$ cat src/rtl/ps2_scan_tracker.sv
// PS/2 set-2 byte stream decoder: follows E0/F0/E1 prefixes, tracks modifier
// and caps-lock state, and holds the most recently pressed non-modifier key.
module ps2_scan_tracker #(
    parameter int TIMEOUT_CYCLES = 250000
) (
    input  logic       clk,
    input  logic       reset,
    input  logic [7:0] rx_data,
    input  logic       rx_valid,
    output logic [7:0] scan_code,
    output logic       special_make,
    output logic       key_pressed,
    output logic       code_strobe,
    output logic       shift_key,
    output logic       control_key,
    output logic       alt_key,
    output logic       caps_lock
);

    // state   | meaning
    // IDLE    | waiting for a make code or a prefix
    // EXT     | E0 seen, next byte is an extended make (or F0)
    // BRK     | F0 seen, next byte is a plain break
    // EXT_BRK | E0 F0 seen, next byte is an extended break
    // PAUSE   | E1 seen, swallowing the rest of the pause sequence

    localparam int TW = $clog2(TIMEOUT_CYCLES + 1);
    localparam logic [TW-1:0] TMO_LAST = TW'(TIMEOUT_CYCLES - 1);

    typedef enum logic [2:0] {IDLE, EXT, BRK, EXT_BRK, PAUSE} state_t;

    state_t        state, state_nx;
    logic [2:0]    skip_cnt, skip_nx;
    logic [TW-1:0] tmo_cnt, tmo_nx;

    logic ev_valid, ev_brk, ev_ext, key_match;
    logic shift_l, shift_r, ctrl_l, ctrl_r, alt_l, alt_r, caps_held;
    logic shift_l_nx, shift_r_nx, ctrl_l_nx, ctrl_r_nx, alt_l_nx, alt_r_nx, caps_held_nx;
    logic caps_nx, special_nx, pressed_nx, strobe_nx;
    logic [7:0] scan_nx;

    always_ff @(posedge clk or posedge reset) begin
        if (reset) begin
            state        <= IDLE;
            skip_cnt     <= '0;
            tmo_cnt      <= '0;
            shift_l      <= 1'b0;
            shift_r      <= 1'b0;
            ctrl_l       <= 1'b0;
            ctrl_r       <= 1'b0;
            alt_l        <= 1'b0;
            alt_r        <= 1'b0;
            caps_held    <= 1'b0;
            caps_lock    <= 1'b0;
            scan_code    <= 8'h00;
            special_make <= 1'b0;
            key_pressed  <= 1'b0;
            code_strobe  <= 1'b0;
        end else begin
            state        <= state_nx;
            skip_cnt     <= skip_nx;
            tmo_cnt      <= tmo_nx;
            shift_l      <= shift_l_nx;
            shift_r      <= shift_r_nx;
            ctrl_l       <= ctrl_l_nx;
            ctrl_r       <= ctrl_r_nx;
            alt_l        <= alt_l_nx;
            alt_r        <= alt_r_nx;
            caps_held    <= caps_held_nx;
            caps_lock    <= caps_nx;
            scan_code    <= scan_nx;
            special_make <= special_nx;
            key_pressed  <= pressed_nx;
            code_strobe  <= strobe_nx;
        end
    end

    // Prefix tracking: turns raw bytes into make/break events with an ext flag.
    always_comb begin
        state_nx = state;
        skip_nx  = skip_cnt;
        ev_valid = 1'b0;
        ev_brk   = 1'b0;
        ev_ext   = 1'b0;
        if (rx_valid) begin
            case (state)
                IDLE: begin
                    case (rx_data)
                        8'hE0: state_nx = EXT;
                        8'hF0: state_nx = BRK;
                        8'hE1: begin
                            state_nx = PAUSE;
                            skip_nx  = 3'd7;
                        end
                        8'hFA, 8'hFE, 8'hAA, 8'hEE, 8'h00, 8'hFF: ;
                        default: ev_valid = 1'b1;
                    endcase
                end
                EXT: begin
                    if (rx_data == 8'hF0) begin
                        state_nx = EXT_BRK;
                    end else begin
                        state_nx = IDLE;
                        ev_valid = 1'b1;
                        ev_ext   = 1'b1;
                    end
                end
                BRK, EXT_BRK: begin
                    state_nx = IDLE;
                    if (rx_data != 8'hE0 && rx_data != 8'hF0 && rx_data != 8'hE1) begin
                        ev_valid = 1'b1;
                        ev_brk   = 1'b1;
                        ev_ext   = (state == EXT_BRK);
                    end
                end
                PAUSE: begin
                    skip_nx = skip_cnt - 3'd1;
                    if (skip_cnt <= 3'd1) begin
                        state_nx = IDLE;
                        skip_nx  = 3'd0;
                    end
                end
                default: state_nx = IDLE;
            endcase
        end else if (state != IDLE && tmo_cnt == TMO_LAST) begin
            state_nx = IDLE;
        end

        if (rx_valid || state_nx == IDLE) begin
            tmo_nx = '0;
        end else if (tmo_cnt == TMO_LAST) begin
            tmo_nx = tmo_cnt;
        end else begin
            tmo_nx = tmo_cnt + TW'(1);
        end
    end

    assign key_match = key_pressed && ({ev_ext, rx_data} == {special_make, scan_code});

    // Event application: modifiers update their own flops, everything else
    // drives the held-key register and its strobe.
    always_comb begin
        shift_l_nx   = shift_l;
        shift_r_nx   = shift_r;
        ctrl_l_nx    = ctrl_l;
        ctrl_r_nx    = ctrl_r;
        alt_l_nx     = alt_l;
        alt_r_nx     = alt_r;
        caps_held_nx = caps_held;
        caps_nx      = caps_lock;
        scan_nx      = scan_code;
        special_nx   = special_make;
        pressed_nx   = key_pressed;
        strobe_nx    = 1'b0;
        if (ev_valid) begin
            case (rx_data)
                8'h12: if (!ev_ext) shift_l_nx = !ev_brk;
                8'h59: if (!ev_ext) shift_r_nx = !ev_brk;
                8'h14: begin
                    if (ev_ext) ctrl_r_nx = !ev_brk;
                    else        ctrl_l_nx = !ev_brk;
                end
                8'h11: begin
                    if (ev_ext) alt_r_nx = !ev_brk;
                    else        alt_l_nx = !ev_brk;
                end
                8'h58: begin
                    if (ev_brk) begin
                        caps_held_nx = 1'b0;
                    end else begin
                        if (!caps_held) caps_nx = !caps_lock;
                        caps_held_nx = 1'b1;
                    end
                end
                default: begin
                    if (!ev_brk && !key_match) begin
                        scan_nx    = rx_data;
                        special_nx = ev_ext;
                        pressed_nx = 1'b1;
                        strobe_nx  = 1'b1;
                    end else if (ev_brk && key_match) begin
                        scan_nx    = 8'h00;
                        special_nx = 1'b0;
                        pressed_nx = 1'b0;
                        strobe_nx  = 1'b1;
                    end
                end
            endcase
        end
    end

    assign shift_key   = shift_l | shift_r;
    assign control_key = ctrl_l | ctrl_r;
    assign alt_key     = alt_l | alt_r;

endmodule
$ cat config.mk
export PLATFORM = ihp-sg13g2
export DESIGN_NAME = ps2_scan_tracker
export DESIGN_NICKNAME = d
export VERILOG_FILES = /design/src/rtl/ps2_scan_tracker.sv
export SDC_FILE = /design/constraint.sdc
export NUM_CORES = 1
export LEC_CHECK = 0
export ABC_CLOCK_PERIOD_IN_PS = 2000
export CORE_MARGIN = 35
export CORE_UTILIZATION = 45
export CTS_CLUSTER_SIZE = 8
export DETAILED_ROUTE_END_ITERATION = 8
export DONT_BUFFER_PORTS = 1
export PLACE_DENSITY = 0.63
export REMOVE_ABC_BUFFERS = 1
export SLEW_MARGIN = 10
export SYNTH_ARGS = -nofsm -noshare
export SYNTH_HDL_FRONTEND = slang
export SYNTH_SLANG_ARGS = --single-unit
$ cat constraint.sdc
create_clock -name clk -period 2 [get_ports clk]
set_input_delay 0.3 -clock clk [delete_from_list [all_inputs] [get_ports clk]]
set_output_delay 0.3 -clock clk [all_outputs]
set_load 0.005 [all_outputs]
== Yosys cells after proc, flatten, opt, wreduce, memory -nomap -nowiden ==
Cells that the tools add are included.
Widths: inputs -> output; s select.

* Output and inout port bits: 15
* Bits of input ports: 11
* Word-level logic and storage cells: 109
* Bits in registers: 43

* $lt $le $gt $ge: 1
* Reductions and logical operators: 29
* Muxes and demuxes: 31
* Equal/unequal tests: 24
* Bitwise gates (word level): 7
* Add/subtract/negate cells: 2

{| class="wikitable"
|+ Operators with widths
! kind !! count
|-
| $eq 8x8->1 const B || 8
|-
| $mux 18 || 2
|-
| $eq 8x5->1 const B || 3
|-
| $ne 8x8->1 const B || 3
|-
| $reduce_and 3->1 || 8
|-
| $add 18x1->18 const B || 1
|-
| $eq 18x18->1 const B || 1
|-
| $pmux 3 s3 || 2
|-
| $eq 8x7->1 const B || 2
|-
| $mux 1 || 16
|-
| $mux 8 || 2
|-
| $mux 3 || 5
|-
| $eq 9x9->1 || 1
|-
| $reduce_or 9->1 || 1
|-
| $logic_not 8->1 || 1
|-
| $eq 3x2->1 const B || 2
|-
| $logic_and 1x1->1 || 6
|-
| $logic_not 3->1 || 2
|-
| $pmux 3 s2 || 1
|-
| $reduce_or 5->1 || 1
|-
| $ne 2x1->1 const B || 2
|-
| $not 1->1 || 4
|-
| $reduce_and 4->1 || 1
|-
| $reduce_bool 2->1 || 2
|-
| other kinds (13) || 17
|}

== Depth between registers and ports, before layout ==
Gate-level depths: netlist of the first run.

* Depth after elaboration: 13
* Depth in mapped cells: 9
* Gate-level depth less buffers: 7

== Worst setup path after synthesis of the first run ==
Ideal clock, no wire load.

* Kind: input port to flip-flop
* Start point: input port rx_data[0]
* End point: register scan_code[7]
* Setup slack: 627 ps
* Arrival time: 1256 ps
* Stages: 9
* Library setup time: 118 ps
* Buffers on the path: 2
* Cell sequence: buf_8 xor2_1 mux2_1 a221oi_1 and2_1 o21ai_1 a21o_1 buf_8 mux2_1

* Cells in the longest elaborated chain, start to end: 12

{| class="wikitable"
|+ Ends and longest elaborated chain
! item !! line !! source
|-
| start: declaration || 8 || <nowiki>input logic [7:0] rx_data,</nowiki>
|-
| $ne 8x8->1 || 110 || <nowiki>if (rx_data != 8'hE0 && rx_data != 8'hF0 && rx_data != 8'hE1) begin</nowiki>
|-
| $logic_and 1x1->1 (2 in series) || 110 ||
|-
| $mux 1 || 110 ||
|-
| $pmux 1 s2 || 86 || <nowiki>case (state)</nowiki>
|-
| $mux 1 || 85 || <nowiki>if (rx_valid) begin</nowiki>
|-
| $eq 9x9->1 || 138 || <nowiki>assign key_match = key_pressed && ({ev_ext, rx_data} == {special_make, scan_code});</nowiki>
|-
| $logic_and 1x1->1 || 138 ||
|-
| $logic_not 1->1 || 176 || <nowiki>if (!ev_brk && !key_match) begin</nowiki>
|-
| $logic_and 1x1->1 || 176 ||
|-
| $reduce_bool 2->1 (no line) || - ||
|-
| $reduce_and 3->1 (no line) || - ||
|-
| end signal: assignment || 71 || <nowiki>scan_code <= scan_nx;</nowiki>
|-
| end: declaration || 10 || <nowiki>output logic [7:0] scan_code,</nowiki>
|}

Several ways; a longest one is shown, not always the timed one.
A chain may end at the register's enable or synchronous reset.

== Final worst setup path of the first run ==
* Start point: register state[2]
* End point: register scan_code[3]

* Cells in the longest elaborated chain, start to end: 10

{| class="wikitable"
|+ Ends and longest elaborated chain
! item !! line !! source
|-
| start: declaration || 32 || <nowiki>state_t state, state_nx;</nowiki>
|-
| start signal: assignment || 60 || <nowiki>state <= state_nx;</nowiki>
|-
| $eq 3x2->1, on equally long branches || 86, 113 ||
|-
| $mux 1 / $reduce_or 2->1 (equally long branches) || 110, 86 ||
|-
| $pmux 1 s2 || 86 ||
|-
| $mux 1 || 85 ||
|-
| $eq 9x9->1 || 138 ||
|-
| $logic_and 1x1->1 || 138 ||
|-
| $logic_not 1->1 || 176 ||
|-
| $logic_and 1x1->1 || 176 ||
|-
| $reduce_bool 2->1 (no line) || - ||
|-
| $reduce_and 3->1 (no line) || - ||
|}

Several ways; a longest one is shown, not always the timed one.

==> summary.txt, run 1 <==
Status
  • Outcome: finished clean

Synthesis
  • Share of the synthesized area in the top cell type: 47.78%
  • Post-synthesis cell area: roughly 0.0044 sq mm
  • Gate count of the mapped netlist: around 260
  • Main synth FF type: dfrbpq_1
  • Cell variety after synth: 34
  • Count of yosys warnings during synthesis: 1
  • Leading post-synthesis cells by cell area: dfrbpq_1 48%, nor2_1 6.3%, xnor2_1 6.3%, mux2_1 3.7%, xor2_1 3.3%
  • Proportion of synthesized chip area in sequential cells: a little under half
  • Mean cell area of the mapped netlist: approximately 17 sq um
  • Post-synthesis sequential element count: 43
  • Yosys top cell by area: dfrbpq_1

Global route
  • Number of antenna violations at the first check in global routing: 0
  • Wire length of the first global-routing pass: 11.89 mm
  • Total routing resource utilization after global routing: under 10%
  • Number of global-route vias before repair: around 1900
  • Leftover overflow at the end of global routing: 0
  • Pin count of the biggest net entering global routing: 14

STA
  • Peak Freq: ~610 MHz
  • Final critical-path share of the clock period: about four fifths
  • Endpoints failing setup: 0
  • Final min period: ~1600 ps
  • Final Hold Viols: 0
  • Final setup skew: about 4.7 ps
  • Unrepaired setup endpoints after global routing: false
  • Relative slew slack: about nine tenths
  • Transition at the pin with the smallest max-transition slack: 291.9 ps
  • Max-fanout violation count: 0
  • Final total negative setup slack: 0 ps
  • Worst Setup Slack, final: 366.8 ps
  • Final Max Tran Viols: 0

Routing
  • Total Metal3 wirelength after detailed routing: 3.481 mm
  • Routed wire per std cell: about 26 um
  • Number of violations reported at the end of detailed-routing iteration 0: roughly 180
  • Post-route Metal2 wirelength: roughly 3.6 mm
  • Amount of wire on Metal4 after detailed routing: about 210 um
  • Vias after detailed routing: ~1800
  • 1st-pass router iterations: 5
  • Number of routed nets with antenna violations: 0
  • Post-Route WL: ~7.3 mm
  • Post-detailed-route via-to-cell ratio: between 6 and 7
  • Number of DRC violations after detailed routing: 0

Final layout
  • # diodes: 0
  • Fill cell total of the finished layout: between 500 and 600
  • Layout area overhead: 2.716%
  • Final #Nets: 291
  • Fraction of final layout cells sized beyond drive strength 1: about 6.4%

Clock network
  • Clock-pin slew on the worst setup and hold paths: about 50 ps
  • Hold buffer count at cts: 0
  • Maximum buffer depth of the clock tree: 2
  • Clock latency on the worst-skew pair: ~230 ps
  • Maximum level of the CTS H-tree: 3
  • Clock tree root driver cell: buf_4
  • Clock tree sinks: between 40 and 50
  • Clock buffer count from CTS: 9
  • TritonCTS clock tree: done
  • PostCTS Resize Cnt: 0
  • Post-CTS setup buffer count: 0

Die
  • Number of tap cells added at floorplan: 0
  • Area of the placeable core: 0.009344 sq mm
  • Die extent in x: between 150 and 200 um
  • Row cnt: 25
  • I/O pin total: 26
  • Die height: 169.0 um
  • Starting Density: 47.18%
  • Die footprint: around 0.029 sq mm

Pwr
  • Internal portion of total power: around 0.0014 W
  • Clock power frac: 21.9%
  • Maximum ir drop on the vdd rail: ~2800 uV
  • Portion of total power attributed to sequential cells: just over 70%
  • Switching power share of the total: between 10% and 20%
  • NetSw: 0.0002572 W
  • Power per Cell Area: 367.2 mW/mm^2
  • Leak Pwr: approximately 320 nW
  • Comb pwr share: under 10%

Placement
  • Port Buffers: 0
  • Routability congestion estimate: 0.4816
  • Pre-CTS setup slack: 336.0 ps
  • Placed wire-length estimate: ~5.7 mm

Critical path
  • Crit path launch: state[2]
  • Critical Path Sink Type: register
  • Crit-path cells: nor2_1 -> nand2b_2 -> nor4_2 -> o21ai_1 -> a21o_1 -> buf_1 -> mux2_1
  • CP peak stage delay: ~280 ps
  • Data arrival time of the critical path: approximately 1800 ps
  • CP Launch Type: register
  • Worst Path Max Fanout: 8
  • Reg2reg start: state[2]
  • Worst path slowest cell: nor4_2
  • CP required: 2120 ps
  • Critical path class: reg2reg

Worst hold path
  • Worst hold path type: in2reg
  • Launch point of the worst hold path: rx_data[7]

Flow run
  • Max Cap Violations: 0
-- logic make-up after synthesis --
group                     count (synthesis)  share of synthesized area (%)
muxes                                     9                          3.704
xor gates and xnor gates                 29                          9.548
buffers and inverters                    22                          5.144
AOI/OAI and AO/OA                        28                          6.458
DFF                                      43                          47.78
and+or+nand+nor                         130                          27.37
-- area by class of cell --
type | count | area [sq um] | area share [%]
clock buffers | 9 | 130.6 | 2.885
clock inverters | 5 | 27.22 | 0.6010
inverters | 16 | 87.09 | 1.923
multi-input cells | 196 | 2076 | 45.83
flip-flops and latches | 43 | 2107 | 46.51
repair buffers | 14 | 101.6 | 2.244
-- routing by layer --
metal	GRT usage, %	part of all wire [%]	vias to the layer above
Metal5	0	0	-
Metal4	0	2.9	0
Metal3	6.322	47	44
Metal2	8.672	50	812
Metal1	-	-	961
-- path summary, 6_finish.rpt --
kind / to / slack [ps] / depth (start not counted)
worst min register to register: shift_l / 290 / 2
max in group asynchronous: caps_held / 1240 / 3
min in group asynchronous: skip_cnt[2] / 230 / 1
worst min-delay path: scan_code[7] / 190 / 1
worst max-delay path: scan_code[3] / 370 / 7
worst max register to register: scan_code[3] / 370 / 7
-- power groups by stage --
stage               Sequential, W  Clock (W)  Combinational (W)
finish                    0.00120   0.000363          0.0000945
global route              0.00121   0.000406           0.000106
CTS                       0.00121   0.000374          0.0000955
detailed placement        0.00122          0          0.0000948
global placement          0.00122          0          0.0000929
floorplan                 0.00121          0          0.0000770
-- cells in the final DEF, fill, tap and decap left out --
cell type / count
or2_2: 1
dfrbpq_1: 43
a21oi_1: 11
nor3_2: 1
and3_1: 2
nor2b_1: 8
a22oi_1: 3
nand4_1: 9
a21o_1: 4
or2_1: 4
nand3_1: 8
or3_1: 1
buf_1: 14
nor3_1: 8
nor4_1: 7
nand2_1: 16
nand2_2: 1
nand2b_1: 3
xor2_1: 10
or4_1: 2
xnor2_1: 19
buf_4: 9
nor2_1: 38
a221oi_1: 1
o21ai_1: 8
nand2b_2: 3
inv_1: 21
nor4_2: 2
a21oi_2: 1
and2_1: 12
mux2_1: 9
and4_1: 4
-- flip-flops by register name, summed over array words and instances, names as in the netlist --
signal	count
tmo_cnt	18
scan_code	8
skip_cnt	3
state	3
alt_l	1
alt_r	1
caps_held	1
caps_lock	1
code_strobe	1
ctrl_l	1
ctrl_r	1
key_pressed	1
shift_l	1
shift_r	1
special_make	1
-- through the flow --
step	hold slack [ps]	instances	util, %	total power, W	cell area [sq um]
after floorplan	259.2	255	-	0.001288	4269
after global placement	272.0	269	46.78	0.001315	4371
after detailed placement	273.9	269	46.78	0.001317	4371
after CTS	186.8	283	48.47	0.001677	4529
after global routing	168.4	283	48.47	0.001721	4529
final	193.1	283	48.47	0.001663	4529
-- critical path: cells and delay by family (launching register included) --
family	cells	cell delay, ps
flip-flops	1	250
buffers and inverters	1	190
AND/OR/NAND/NOR	3	570
AO/OA/AOI/OAI	2	330
multiplexers	1	190
-- synthesized netlist by cell type, types with 4 or more instances --
cell	number
dfrbpq_1	43
nor2b_1	8
nor4_1	7
or2_1	4
mux2_1	9
nand3_1	8
xnor2_1	19
and4_1	4
nand2_1	16
and2_1	12
a21oi_1	11
xor2_1	10
o21ai_1	8
a21o_1	4
nand4_1	9
inv_1	16
nor3_1	8
nor2_1	38
No activity file was read; power rests on OpenSTA's default activity.
==> inputs of run 2 (changes only) <==
Settings changed: ABC_CLOCK_PERIOD_IN_PS 2000 to 1400, PLACE_DENSITY 0.63 to 0.65.
Clock period 2 ns to 1.4 ns, I/O delays scaled along.
==> summary.txt, run 2 (synthesis gave the netlist of run 1 again) <==
Die
  • Die footprint: 0.02856 sq mm (unchanged)
  • Number of tap cells added at floorplan: 0 (unchanged)
  • Row cnt: 25 (unchanged)
  • Area of the placeable core: 0.009344 sq mm (unchanged)
  • Die extent in x: 169.0 um (unchanged)
  • Starting Density: 47.18% (unchanged)
  • Die height: 169.0 um (unchanged)
  • I/O pin total: 26 (unchanged)

Routing
  • Number of routed nets with antenna violations: 0 (unchanged)
  • Number of violations reported at the end of detailed-routing iteration 0: 114 (-35%)
  • Post-Route WL: 7.528 mm (+2.7%)
  • 1st-pass router iterations: 4 (-1)
  • Vias after detailed routing: 1871 (+3.0%)
  • Number of DRC violations after detailed routing: 0 (unchanged)
  • Routed wire per std cell: 24.68 um (-4.7%)
  • Post-detailed-route via-to-cell ratio: 6.134 (-4.5%)

Flow run
  • Max Cap Violations: 0 (unchanged)

Pwr
  • Leak Pwr: 308.0 nW (-3.6%)
  • Power per Cell Area: 503.9 mW/mm^2 (+37%)
  • Maximum ir drop on the vdd rail: 6224 uV (+120%)

Placement
  • Port Buffers: 0 (unchanged)
  • Routability congestion estimate: 0.4806 (-0.21%)
  • Placed wire-length estimate: 5.784 mm (+1.5%)
  • Pre-CTS setup slack: -9.824 ps (-345.8 ps)

Clock network
  • Maximum buffer depth of the clock tree: 2 (unchanged)
  • TritonCTS clock tree: done
  • Hold buffer count at cts: 0 (unchanged)
  • Clock tree root driver cell: buf_4
  • Maximum level of the CTS H-tree: 3 (unchanged)
  • Clock latency on the worst-skew pair: 240 ps (about the same)
  • Clock buffer count from CTS: 9 (unchanged)
  • Clock tree sinks: 43 (unchanged)
  • Clock-pin slew on the worst setup and hold paths: 50 ps (about the same)

STA
  • Peak Freq: 753.6 MHz (+23%)
  • Endpoints failing setup: 0 (unchanged)
  • Final critical-path share of the clock period: 94.78% (+13 points)
  • Relative slew slack: 90.35% (+2.0 points)
  • Final min period: 1327 ps (-306.2 ps)
  • Worst Setup Slack, final: 73.02 ps (-293.8 ps)
  • Transition at the pin with the smallest max-transition slack: 241.9 ps (-50.07 ps)
  • Max-fanout violation count: 0 (unchanged)
  • Final Max Tran Viols: 0 (unchanged)
  • Final setup skew: 10.66 ps (+5.977 ps)
  • Final Hold Viols: 0 (unchanged)
  • Final total negative setup slack: 0 ps (unchanged)

Final layout
  • Fill cell total of the finished layout: 533 (-0.74%)
  • Largest register by flop count: tmo_cnt
  • Fraction of final layout cells sized beyond drive strength 1: 9.180% (+2.8 points)
  • Highest-count cells in the layout ignoring fill and taps: 43 x dfrbpq_1, 37 x nor2_1, 30 x buf_1, 21 x inv_1, 19 x xnor2_1
  • Final #Nets: 313 (+7.6%)
  • Largest registers: tmo_cnt: 18 flops, scan_code: 8 flops
  • Layout area overhead: 8.148%
  • Number of flip-flops in the largest register: 18 (unchanged)
  • # diodes: 0 (unchanged)
  • Most frequent standard cell in the layout excluding fill and tap cells: dfrbpq_1

Critical path
  • CP required: 1510 ps (-610 ps)
  • Critical Path Sink Type: register
  • CP Launch Type: register
  • Worst Path Max Fanout: 2 (-6)
  • Critical path class: reg2reg
  • Data arrival time of the critical path: 1440 ps (-310 ps)

Global route
  • Number of antenna violations at the first check in global routing: 0 (unchanged)
  • Wire length of the first global-routing pass: 12.07 mm (+1.6%)
  • Leftover overflow at the end of global routing: 0 (unchanged)
  • Total routing resource utilization after global routing: 3.671% (-0.020 points)
  • Pin count of the biggest net entering global routing: 14 (unchanged)
  • Number of global-route vias before repair: 1985 (+3.7%)

Worst hold path
  • Worst hold path type: in2reg

Status
  • Outcome: finished clean
## run 2: changes by cell type in the layout (fill, tap and decap cells not counted)
cell     delta
nor4_2      +2
buf_8       +2
nand2_1     -1
nand2_2     +1
buf_2       +2
buf_1      +16
nor2_2      +1
nor4_1      -2
buf_4       +2
nor2_1      -1
## run 2: metrics by stage
step                power, W  cells  cell area, sq um  util, %  hold slack (ps)
finish              0.002403    305              4768    51.03            97.66
global route        0.002495    305              4768    51.03            70.45
CTS                 0.002422    300              4703    50.33            89.70
detailed placement  0.001895    286              4534    48.52            274.4
global placement    0.001892    286              4534    48.52            272.6
floorplan           0.001841    255              4269        -            259.2
## run 2: where the power goes
| group | total, W | internal, W | switching, W |
|---|---|---|---|
| Combinational | 0.000162 | 0.0000831 | 0.0000788 |
| Clock | 0.000530 | 0.000247 | 0.000283 |
| Sequential | 0.00171 | 0.00169 | 0.0000215 |
| Total | 0.00240 | 0.00202 | 0.000383 |
## run 2: what timing repair did
| action | CTS | global route |
|---|---|---|
| setup endpoints to repair | 3 | 12 |
| pin swaps | 0 | 3 |
| gates resized for setup | 1 | 5 |
| setup buffers | 0 | 5 |
## run 2: final timing paths
| check | start | cells after the start | slack, ps | to |
|---|---|---|---|---|
| max in group asynchronous | reset | 3 | 760 | alt_r |
| hold reg to reg | ctrl_r | 2 | 280 | ctrl_r |
| setup / recovery | scan_code[5] | 9 | 70 | scan_code[2] |
| setup reg to reg | scan_code[5] | 9 | 70 | scan_code[2] |
| hold / removal | rx_data[7] | 1 | 100 | scan_code[7] |
| min in group asynchronous | reset | 1 | 170 | tmo_cnt[0] |
## run 2: final cells by class
class	instances	area [sq um]	share of cell area (%)
Inverter	16	87.09	1.826
Clock buffer	9	130.6	2.740
Sequential cell	43	2107	44.18
Timing Repair Buffer	36	312.1	6.545
Multi-Input combinational cell	196	2105	44.14
Clock inverter	5	27.22	0.5708
## run 2: per-layer routing
layer	wire length (um)	global-route usage, %	vias up
Metal1	-	-	1007
Metal2	4007	8.934	853
Metal3	3450	6.043	11
Metal4	70	0	0
Metal5	0	0	-
## run 2: critical path: stages (launching register included)
cell and delay (ps):
dfrbpq_1 210, xnor2_1 90, nand4_1 160, nor4_2 140
nand3_1 130, nand2b_2 140, buf_1 80, buf_1 70
and2_1 70, mux2_1 100
